$ cat config.mk
export PLATFORM = ihp-sg13g2
export DESIGN_NAME = uio_bus_arbiter_flat
export DESIGN_NICKNAME = d
export VERILOG_FILES = /design/src/rtl/uio_bus_arbiter_if.sv /design/src/rtl/uio_bus_arbiter.sv /design/src/flat_wrapper.sv
export SDC_FILE = /design/constraint.sdc
export NUM_CORES = 1
export LEC_CHECK = 0
export BUFFER_PORTS_ARGS = -buffer_cell sg13g2_buf_2
export CAP_MARGIN = 20
export CORE_MARGIN = 35
export CORE_UTILIZATION = 40
export CTS_BUF_LIST = sg13g2_buf_16
export CTS_CLUSTER_SIZE = 5
export DETAILED_ROUTE_END_ITERATION = 12
export GPL_TIMING_DRIVEN = 0
export PLACE_DENSITY_LB_ADDON = 0.08
export SYNTH_ARGS = -nofsm -noshare
export SYNTH_HDL_FRONTEND = slang
export SYNTH_SLANG_ARGS = --single-unit
$ cat constraint.sdc
create_clock -name clk -period 1.1 [get_ports clk]
set_input_delay 0.22 -clock clk [delete_from_list [all_inputs] [get_ports clk]]
set_output_delay 0.22 -clock clk [all_outputs]
set_load 0.01 [all_outputs]
$ cat src/rtl/uio_bus_arbiter_if.sv
// Bundle of request, grant and pad signals shared between the UIO requesters
// and the bus arbiter.
interface uio_bus_arbiter_if #(
   parameter int NREQ = 4
) ();
   logic [NREQ-1:0]   req;
   logic [NREQ-1:0]   dir;
   logic [8*NREQ-1:0] wdata;
   logic [NREQ-1:0]   gnt;
   logic [2:0]        owner_id;
   logic [7:0]        rdata;
   logic [7:0]        uio_in;
   logic [7:0]        uio_out;
   logic [7:0]        uio_oe;

   modport slave (
      input  req, dir, wdata, uio_in,
      output gnt, owner_id, rdata, uio_out, uio_oe
   );

   modport master (
      output req, dir, wdata, uio_in,
      input  gnt, owner_id, rdata, uio_out, uio_oe
   );
endinterface

$ cat src/rtl/uio_bus_arbiter.sv
// Round-robin owner of the 8-bit UIO pads with released-bus turnaround.
// Define UIO_ARB_TIMEOUT_EN to preempt an owner holding MAX_HOLD cycles under contention.
module uio_bus_arbiter #(
   parameter int NREQ        = 4,
   parameter int TURN_CYCLES = 1,
   parameter int MAX_HOLD    = 16
) (
   input logic            clk,
   input logic            rst,
   uio_bus_arbiter_if.slave bus
);
   typedef enum logic [1:0] {IDLE, OWN, TURN} state_t;

   if (NREQ < 2 || NREQ > 8 || TURN_CYCLES < 1 || TURN_CYCLES > 7 ||
       MAX_HOLD < 2 || MAX_HOLD > 255) begin : g_bad_param
      $error("uio_bus_arbiter: parameter out of range");
   end

   state_t          state_q, state_d;
   logic [NREQ-1:0] gnt_q, gnt_d;
   logic [2:0]      owner_q, owner_d, last_q, last_d;
   logic [2:0]      turn_q, turn_d;
   logic [7:0]      out_q, out_d, oe_q, oe_d, rdata_q;
   logic            own_req, own_dir, other_req, found, preempt;
   logic [7:0]      own_wdata;
   logic [2:0]      winner;
`ifdef UIO_ARB_TIMEOUT_EN
   localparam logic [7:0] HOLD_MAX = 8'(MAX_HOLD - 1);
   logic [7:0] hold_q, hold_d;
`endif

   // Round-robin pick: lowest index above last_q wins, else lowest index at or below.
   always_comb begin
      found  = 1'b0;
      winner = '0;
      for (int i = NREQ - 1; i >= 0; i--)
         if (bus.req[i] && i <= int'(last_q)) begin found = 1'b1; winner = 3'(i); end
      for (int i = NREQ - 1; i >= 0; i--)
         if (bus.req[i] && i > int'(last_q)) begin found = 1'b1; winner = 3'(i); end
   end

   // gnt_q is one-hot on the owner while in OWN, so it doubles as the owner select.
   always_comb begin
      own_req   = |(bus.req & gnt_q);
      own_dir   = |(bus.dir & gnt_q);
      other_req = |(bus.req & ~gnt_q);
      own_wdata = '0;
      for (int i = 0; i < NREQ; i++)
         if (gnt_q[i]) own_wdata = bus.wdata[8*i +: 8];
   end

   always_comb begin
      state_d = state_q;
      gnt_d   = gnt_q;
      owner_d = owner_q;
      last_d  = last_q;
      turn_d  = turn_q;
      oe_d    = '0;
      out_d   = out_q;
`ifdef UIO_ARB_TIMEOUT_EN
      hold_d  = hold_q;
      preempt = (hold_q == HOLD_MAX) && other_req;
`else
      preempt = 1'b0;
`endif
      case (state_q)
         IDLE: if (found) begin
            state_d = OWN;
            for (int i = 0; i < NREQ; i++) gnt_d[i] = (winner == 3'(i));
            owner_d = winner;
            last_d  = winner;
`ifdef UIO_ARB_TIMEOUT_EN
            hold_d  = '0;
`endif
         end
         OWN: begin
            oe_d  = {8{own_dir}};
            out_d = own_wdata;
`ifdef UIO_ARB_TIMEOUT_EN
            if (hold_q != HOLD_MAX) hold_d = hold_q + 8'd1;
`endif
            if (!own_req || preempt) begin
               state_d = TURN;
               gnt_d   = '0;
               turn_d  = '0;
            end
         end
         TURN: begin
            if (turn_q == 3'(TURN_CYCLES - 1)) state_d = IDLE;
            else                               turn_d  = turn_q + 3'd1;
         end
         default: state_d = IDLE;
      endcase
   end

   always_ff @(posedge clk or posedge rst) begin
      if (rst) begin
         state_q <= IDLE;
         gnt_q   <= '0;
         owner_q <= '0;
         last_q  <= 3'(NREQ - 1);
         turn_q  <= '0;
         out_q   <= '0;
         oe_q    <= '0;
         rdata_q <= '0;
`ifdef UIO_ARB_TIMEOUT_EN
         hold_q  <= '0;
`endif
      end else begin
         state_q <= state_d;
         gnt_q   <= gnt_d;
         owner_q <= owner_d;
         last_q  <= last_d;
         turn_q  <= turn_d;
         out_q   <= out_d;
         oe_q    <= oe_d;
         rdata_q <= bus.uio_in;
`ifdef UIO_ARB_TIMEOUT_EN
         hold_q  <= hold_d;
`endif
      end
   end

   assign bus.gnt      = gnt_q;
   assign bus.owner_id = owner_q;
   assign bus.rdata    = rdata_q;
   assign bus.uio_out  = out_q;
   assign bus.uio_oe   = oe_q;
endmodule

$ cat src/flat_wrapper.sv
// flat-port wrapper written by rule: the top's interface ports become plain ports
module uio_bus_arbiter_flat 
#(
   parameter int NREQ        = 4,
   parameter int TURN_CYCLES = 1,
   parameter int MAX_HOLD    = 16
)
  (clk, rst, bus_req, bus_dir, bus_wdata, bus_uio_in, bus_gnt, bus_owner_id, bus_rdata, bus_uio_out, bus_uio_oe);
  uio_bus_arbiter_if #(.NREQ(NREQ)) bus_i ();
  input logic clk;
  input logic rst;
  input wire logic [$bits(bus_i.req)-1:0] bus_req;
  input wire logic [$bits(bus_i.dir)-1:0] bus_dir;
  input wire logic [$bits(bus_i.wdata)-1:0] bus_wdata;
  input wire logic [$bits(bus_i.uio_in)-1:0] bus_uio_in;
  output wire logic [$bits(bus_i.gnt)-1:0] bus_gnt;
  output wire logic [$bits(bus_i.owner_id)-1:0] bus_owner_id;
  output wire logic [$bits(bus_i.rdata)-1:0] bus_rdata;
  output wire logic [$bits(bus_i.uio_out)-1:0] bus_uio_out;
  output wire logic [$bits(bus_i.uio_oe)-1:0] bus_uio_oe;
  assign bus_i.req = bus_req;
  assign bus_i.dir = bus_dir;
  assign bus_i.wdata = bus_wdata;
  assign bus_i.uio_in = bus_uio_in;
  assign bus_gnt = bus_i.gnt;
  assign bus_owner_id = bus_i.owner_id;
  assign bus_rdata = bus_i.rdata;
  assign bus_uio_out = bus_i.uio_out;
  assign bus_uio_oe = bus_i.uio_oe;
  uio_bus_arbiter #(.NREQ(NREQ), .TURN_CYCLES(TURN_CYCLES), .MAX_HOLD(MAX_HOLD)) u_core (.clk(clk), .rst(rst), .bus(bus_i));
endmodule
Word-level counts from Yosys, hierarchy flattened
Cells that the tools add are included.

Flip-flop bits (word level): 39. Latch bits: 0. Bits in writable memories: 0. Bits in read-only memories: 0. Input bits: 50. Output and inout port bits: 31. Word-level logic and storage cells: 72. Memories kept: 0.

Add/subtract/negate cells: 1. $mul: 0. Divide/modulo/power cells: 0. Order comparisons: 6. Eq/ne operators: 9. Shifts and indexed selects: 0. Mux-type cells: 29. Bitwise logic cells: 2. Reductions and logical operators: 17.

Operators by type and width (count): 8-bit two-way mux (5); 3-bit two-way mux (8); 3-bit AND reduction (3); 4-bit AND (2); 2-bit two-way mux (4); 4-bit two-way mux (2); 4-bit case mux with 2 select lines (1); 4-bit OR reduction (2); 1-bit two-way mux (7); 3-bit by 2-bit equality test with 1-bit output, second input constant (2); 2-bit by 3-bit greater-than comparator with 1-bit output, first input constant (2); 2-bit by 3-bit <= comparator with 1-bit output, first input constant (2); 1-bit logical AND (6); 3-bit zero test (2); 2-bit case mux with 3 select lines (1); 3-bit case mux with 2 select lines (1); 2-bit by 1-bit inequality test with 1-bit output, second input constant (2); 2-bit inequality test, second input constant (2); 2-bit nonzero test (2); 3-bit by 1-bit adder with 3-bit output, second input constant (1); 3-bit by 1-bit equality test with 1-bit output, second input constant (1); 1-bit by 3-bit greater-than comparator with 1-bit output, first input constant (1); 1-bit by 3-bit <= comparator with 1-bit output, first input constant (1); 2-bit by 1-bit equality test with 1-bit output, second input constant (1); other kinds (3) (3).

Logic depth before layout (Yosys ltp)
Gate-level depths: netlist of run 1.

Depth in word-level cells: 12. Gate-level depth with buffers: 6. Depth with buffers taken out: 4.

Least setup slack after synthesis of run 1
OpenSTA, ideal clock, no wires.

Path type: register to register. Start point: register u_core.gnt_q[0], in the netlist u_core.bus.gnt[0]. End point: register u_core.out_q[0], in the netlist u_core.bus.uio_out[0]. Setup time: 0.127 ns. Arrival time: 0.704 ns. Required time: 0.973 ns. Setup slack: 0.269 ns. Cell stages (with the launch flop): 5. Path buffers: 0. Clock period less this slack: 0.831 ns. Cells stage by stage: dfrbpq_1 > nor2b_2 > a221oi_1 > or3_1 > a22oi_1.

Cells in the longest elaborated chain, start to end: 4.

Ends and longest elaborated chain: from (decl) (line uio_bus_arbiter.sv:20) `logic [NREQ-1:0] gnt_q, gnt_d;`; from (signal assigned) (line uio_bus_arbiter.sv:111) `gnt_q <= gnt_d;`; 8-bit two-way mux (4 in a row) (line uio_bus_arbiter.sv:49) `if (gnt_q[i]) own_wdata = bus.wdata[8*i +: 8];`; to (signal assigned) (line uio_bus_arbiter.sv:115) `out_q <= out_d;`; to (decl) (line uio_bus_arbiter.sv:23) `logic [7:0] out_q, out_d, oe_q, oe_d, rdata_q;`.

Every way passes these cells. A chain may end at the register's enable or synchronous reset.

Worst setup path in the final report of run 1
Start point: register u_core.gnt_q[2], in the netlist u_core.bus.gnt[2]. End point: register u_core.out_q[0], in the netlist u_core.bus.uio_out[0].

Cells in the longest elaborated chain, start to end: 2.

Ends and longest elaborated chain (line): 8-bit two-way mux (2 in a row) (uio_bus_arbiter.sv:49).

Every way passes these cells.

==> results.yml, run 1 <==
route:
  wl_metal4_microns: 18
  drtAntennaViolNets: 0
  wl_metal2_microns: 4330
  vias: 1458
  top_layer_used: "Metal4"
  drt_iter0_markers: 83
  vias_per_cell: 5.56
  metal3_length_microns: 3940
  wl_per_cell_microns: 31.6
  dr.pass1.iters: 4
  route.detailed.drc: 0
  drt-total-wl_microns: 8290
clock_network:
  insertion_delay_ns: 0.16
  holdBufCountCts: 0
  htree_levels: 3
  cts_setup_buffers: 0
  root_buffer: "buf_16"
  cts_tree: "done"
  path_clk_slew_ns: 0.02
  clock_path_buffers: 2
  cts_made_buffers: 9
  cts.sinks: 30
global_routing:
  grt_pass1_wl_microns: 11900
  antenna_found_initial: 0
  grt_max_degree: 9
  grt_use_total_pct: 4.74
  grt_pass1_vias: 1559
  overflow: 0
synthesis:
  synth_nets: 209
  yosysSeqAreaShare_pct: 52.6
  avgSynthCellArea_sq_um: 17.6
  synth_warnings: 1
  syn_area_sq_mm: 0.00280
  ys_types: 27
  synth-seq-cells: 30
  syn-instance-count: 159
pwr:
  vdd_ir_drop_max_v: 0.0105
  leakage_nw: 195
  powerDensity_mw_per_mm2: 1360
  p_total_mw: 5.53
placement:
  placed_cells: 251
  placed_area_sq_mm: 0.00361
  gp_congestion: 0.563
  dp_hpwl_microns: 6890
  place_ws_ns: -0.113
  io_buffers: 79
sta:
  drv_slew: 0
  setup_violations: 0
  tightest_slew_ns: 0.244
  setup_slack_ns: 0.0572
  finalCritPeriodShare_pct: 94.8
  worst_slew_margin_rel_pct: 90.3
  drv_fanout: 0
  fmax_mhz: 959
  clock_skew_ns: 0.00162
  rsz0062_at_grt: "no"
  finalHoldViolCount: 0
  min_period_ns: 1.04
worst_setup_path:
  r2r_slack_ns: 0.06
  path_cells: "buf_4 -> buf_4 -> buf_2 -> buf_4 -> a221oi_1 -> or3_1 -> a22oi_1"
  r2r_cells: 7
  required_ns: 1.13
  end_kind: "register"
  path_max_fanout: 8
  slowest_delay_ns: 0.18
  cp_common_cell: "buf_4"
  crit_start: "u_core.bus.gnt[2]"
  rr_endpoint: "u_core.bus.uio_out[0]"
  cp-start-kind: "register"
  slowest_stage: "dfrbpq_1"
  r2r_start: "u_core.bus.gnt[2]"
  worstPathArrival_ns: 1.07
  cp_num_cells: 7
  crit_type: "reg2reg"
  endpoint: "u_core.bus.uio_out[0]"
  worst-path-buf-inv: 4
  crit_family: "buffers and inverters"
worst_hold_path:
  hold_path_class: "in2reg"
finish:
  diodes: 0
  fin_cells: 262
  fillers: 346
  layout-drive-gt1-share_pct: 40.5
  design_area_sq_mm: 0.00406
  fin_nets: 312
  area_delta_synth_final_pct: 45.0
  final_common_cell: "buf_2"
  mostFrequentLayoutCells: "buf_2 (84), dfrbpq_1 (30), buf_1 (17), inv_1 (14)"
die:
  rows: 21
  ios: 81
  initial_core_util_pct: 42.2
  nWellTaps: 0
  design.die.area_sq_mm: 0.0236
  die_x_microns: 154
  dieHeight_microns: 154
  core_area_sq_mm: 0.00663
run:
  cap_viol_max_count: 0
run_status:
  outcome: "completed"
power by group:
group | total, mW | switching (mW) | internal, mW
Sequential | 2.16 | 0.168 | 1.99
Clock | 1.60 | 0.406 | 1.19
Combinational | 1.77 | 0.867 | 0.907
Total | 5.53 | 1.44 | 4.09
stage by stage:
step	hold WS [ns]	TNS (ns)	util, %
6_report	0.149	0	61.2
3_5_place_dp	0.288	-1.13	54.4
5_1_grt	0.136	0	61.2
4_1_cts	0.138	0	60.9
2_1_floorplan	0.252	0	-
3_3_place_gp	0.287	-3.25	53.0
cell type report:
type,instances,area (sq um),share of cell area (%)
inverters,12,65.3,1.61
flip-flops and latches,30,1470,36.2
plain buffers,17,180,4.43
multi-input cells,99,1070,26.5
clock inverters,2,10.9,0.268
clock buffers,9,408,10.1
repair buffers,92,840,20.7
tie cells,1,7.26,0.179
sequential cells by signal, summed over array words and instances (netlist names):
name,flops
u_core.bus.gnt,4
u_core.bus.owner_id,2
u_core.bus.rdata,8
u_core.bus.uio_oe,1
u_core.bus.uio_out,8
u_core.last_q,2
u_core.state_q,2
u_core.turn_q,3
cell usage after synthesis:
library cell | number | share of area, %
tielo | 1 | 0.26
buf_4 | 3 | 1.6
nor2b_2 | 2 | 0.91
nand2_1 | 2 | 0.52
dfrbpq_1 | 30 | 53
a21o_1 | 2 | 0.91
a221oi_1 | 9 | 4.7
inv_1 | 12 | 2.3
o21ai_1 | 12 | 3.9
nor3_1 | 4 | 1.3
nand3_1 | 7 | 2.3
buf_8 | 2 | 1.7
or3_1 | 10 | 4.5
nor2b_1 | 9 | 2.9
nand2b_2 | 1 | 0.52
and2_1 | 2 | 0.65
nand3b_1 | 3 | 1.4
a21oi_2 | 1 | 0.52
buf_1 | 11 | 2.9
nand2b_1 | 3 | 0.97
mux2_1 | 2 | 1.3
a22oi_1 | 13 | 5.0
and3_1 | 1 | 0.45
nor4_2 | 1 | 0.78
or2_1 | 2 | 0.65
a21oi_1 | 13 | 4.2
buf_2 | 1 | 0.32
repair_timing:
action                                 in CTS  in global routing
setup endpoints to repair                   9                  7
gates resized for setup                     5                  5
endpoints found under the hold margin       0                  0
cells by family after synthesis:
kind of cell	Yosys count	share of synthesized area, %
mux	2	1.30
compound gates	50	19.3
flops	30	52.6
simple gates	47	17.8
buf+inv	29	8.76
other cells	1	0.260
worst min path at each step:
stage	end	start	cells after the start
floorplan	u_core.bus.rdata[0]	bus_uio_in[0]	0
global placement	u_core.bus.uio_out[1]	u_core.bus.uio_out[1]	2
detailed placement	u_core.bus.uio_out[1]	u_core.bus.uio_out[1]	2
CTS	u_core.bus.rdata[7]	bus_uio_in[7]	1
global route	u_core.bus.rdata[6]	bus_uio_in[6]	1
finish	u_core.bus.rdata[3]	bus_uio_in[3]	1
per-layer routing:
layer,GRT usage (%),up-vias
Metal4,0,0
Metal1,-,798
Metal2,11.2,652
Metal3,8.08,8
Metal5,0,-
(Power assumes the default switching activity.)
==> run 2: changes to the inputs <==
--- a/config.mk
+++ b/config.mk
@@ -8,7 +8,7 @@
 export BUFFER_PORTS_ARGS = -buffer_cell sg13g2_buf_2
 export CAP_MARGIN = 20
 export CORE_MARGIN = 35
-export CORE_UTILIZATION = 40
+export CORE_UTILIZATION = 46
 export CTS_BUF_LIST = sg13g2_buf_16
 export CTS_CLUSTER_SIZE = 5
 export DETAILED_ROUTE_END_ITERATION = 12
==> run 2 against run 1 <==
  * Cell count is the same
  * Combinational power about the same
  * Core utilization rose by 11 points
  * Clock power about the same
  * Power fell by 0.26%
  * Die area is 7.2% lower
  * Maximum frequency grew 1.4%
  * Largest cell class unchanged
==> results.yml, run 2 (synthesis gave the netlist of run 1 again) <==
run_status:
  outcome: "completed"
worst_setup_path:
  r2r_cells: 7
  rr_endpoint: "u_core.bus.uio_out[7]"
  r2r_slack_ns: 0.07
  worstPathArrival_ns: 1.05
  path_max_fanout: 8
  required_ns: 1.13
  cp-start-kind: "register"
  r2r_start: "u_core.bus.gnt[2]"
  end_kind: "register"
  crit_type: "reg2reg"
die:
  design.die.area_sq_mm: 0.0219
  nWellTaps: 0
  dieHeight_microns: 148
  ios: 81
  initial_core_util_pct: 50.1
  core_area_sq_mm: 0.00558
  rows: 19
  die_x_microns: 148
sta:
  finalCritPeriodShare_pct: 93.5
  fin_setup_tns_ns: 0
  drv_slew: 0
  worst_slew_margin_rel_pct: 89.7
  rsz0062_at_grt: "no"
  tightest_slew_ns: 0.259
  finalHoldViolCount: 0
  fmax_mhz: 972
  min_period_ns: 1.03
  clock_skew_ns: 0.00317
  drv_fanout: 0
  setup_violations: 0
pwr:
  p_sw_mw: 1.43
  combPwrFrac_pct: 32.1
  switching_share_pct: 25.9
  sequentialPowerShare_pct: 39.1
  p_int_mw: 4.09
  leakage_nw: 132
  vdd_ir_drop_max_v: 0.0108
  p_clk_share_pct: 28.8
  powerDensity_mw_per_mm2: 1360
clock_network:
  cts_tree: "done"
  path_clk_slew_ns: 0.02
  htree_levels: 3
  cts.sinks: 30
  clock_path_buffers: 2
  cts_made_buffers: 9
  holdBufCountCts: 0
  root_buffer: "buf_16"
  insertion_delay_ns: 0.16
global_routing:
  grt_pass1_wl_microns: 11800
  grt_use_total_pct: 5.07
  grt_max_degree: 9
  overflow: 0
  grt_pass1_vias: 1556
  antenna_found_initial: 0
worst_hold_path:
  hp-start: "bus_uio_in[3]"
  hold_path_class: "in2reg"
  min_path_cells: 1
  whs_endpoint: "u_core.bus.rdata[3]"
finish:
  area_delta_synth_final_pct: 45.0
  design_area_sq_mm: 0.00406
  diodes: 0
  fin_nets: 312
  final_common_cell: "buf_2"
  mostFrequentLayoutCells: "buf_2 (84), dfrbpq_1 (30), buf_1 (17), inv_1 (14)"
  layout-drive-gt1-share_pct: 40.5
route:
  drt-total-wl_microns: 8250
  dr.pass1.iters: 4
  drtAntennaViolNets: 0
  vias_per_cell: 5.89
  vias: 1543
  drt_iter0_markers: 106
  wl_per_cell_microns: 31.5
  route.detailed.drc: 0
placement:
  placed_area_sq_mm: 0.00361
  dp_hpwl_microns: 6960
  gp_congestion: 0.560
  io_buffers: 79
run:
  cap_viol_max_count: 0
## run 2: cell counts in the layout (fill, tap and decap cells not counted)
No cell type changed its count.
## run 2: timing repair
item | 4_1_cts | 5_1_grt
gates resized for setup | 3 | 7
cloned | 0 | 0
setup endpoints to repair | 6 | 15
setup buffers | 0 | 0
## run 2: final cells by class
| type | instances | area (sq um) |
|---|---|---|
| Clock inverter | 2 | 10.9 |
| Buffer | 17 | 180 |
| Multi-Input combinational cell | 99 | 1070 |
| Fill cell | 256 | 1530 |
| Timing Repair Buffer | 92 | 840 |
| Sequential cell | 30 | 1470 |
| Tie cell | 1 | 7.26 |
| Inverter | 12 | 65.3 |
| Clock buffer | 9 | 408 |
## run 2: per-layer routing
layer   global-route usage, %  vias to the layer above  wire (microns)
Metal2                   13.7                      697            4680
Metal4                      0                        0             229
Metal1                      -                      802               -
Metal3                   7.21                       44            3340
Metal5                      0                        -               0
## run 2: worst max-delay path by stage
stage                                  from                     to  slack, ns  depth (start not counted)
after floorplan                         rst      u_core.bus.gnt[0]       0.15                          1
final                     u_core.bus.gnt[2]  u_core.bus.uio_out[7]       0.07                          7
after global routing      u_core.state_q[1]       u_core.turn_q[1]       0.01                          7
after detailed placement  u_core.bus.gnt[2]  u_core.bus.uio_out[7]      -0.09                          7
after global placement                  rst       u_core.last_q[1]       -0.1                          2
after CTS                 u_core.bus.gnt[3]  u_core.bus.uio_out[1]      0.002                          6
## run 2: critical path, stage by stage (launching register included)
cell      delay (ns)
dfrbpq_1        0.19
buf_4           0.10
buf_4           0.11
buf_2           0.09
buf_4           0.12
a221oi_1        0.05
or3_1           0.17
a22oi_1         0.08
## run 2: power groups by stage
stage,clock network (mW),logic [mW],registers (mW)
6_report,1.59,1.77,2.16
4_1_cts,1.61,1.76,2.16
3_5_place_dp,0,1.72,2.17
3_3_place_gp,0,1.63,2.15
5_1_grt,1.65,1.96,2.19
2_1_floorplan,0,1.04,2.19
## run 2: stage by stage
| step | hold WS [ns] | util (%) | worst slack (ns) | power, mW | cells |
|---|---|---|---|---|---|
| after floorplan | 0.252 | - | 0.154 | 3.23 | 159 |
| after global placement | 0.286 | 62.9 | -0.0970 | 3.78 | 238 |
| after detailed placement | 0.289 | 64.6 | -0.0864 | 3.89 | 251 |
| after CTS | 0.138 | 72.2 | 0.00231 | 5.52 | 262 |
| after global routing | 0.138 | 72.6 | 0.0102 | 5.79 | 262 |
| final | 0.150 | 72.6 | 0.0713 | 5.52 | 262 |
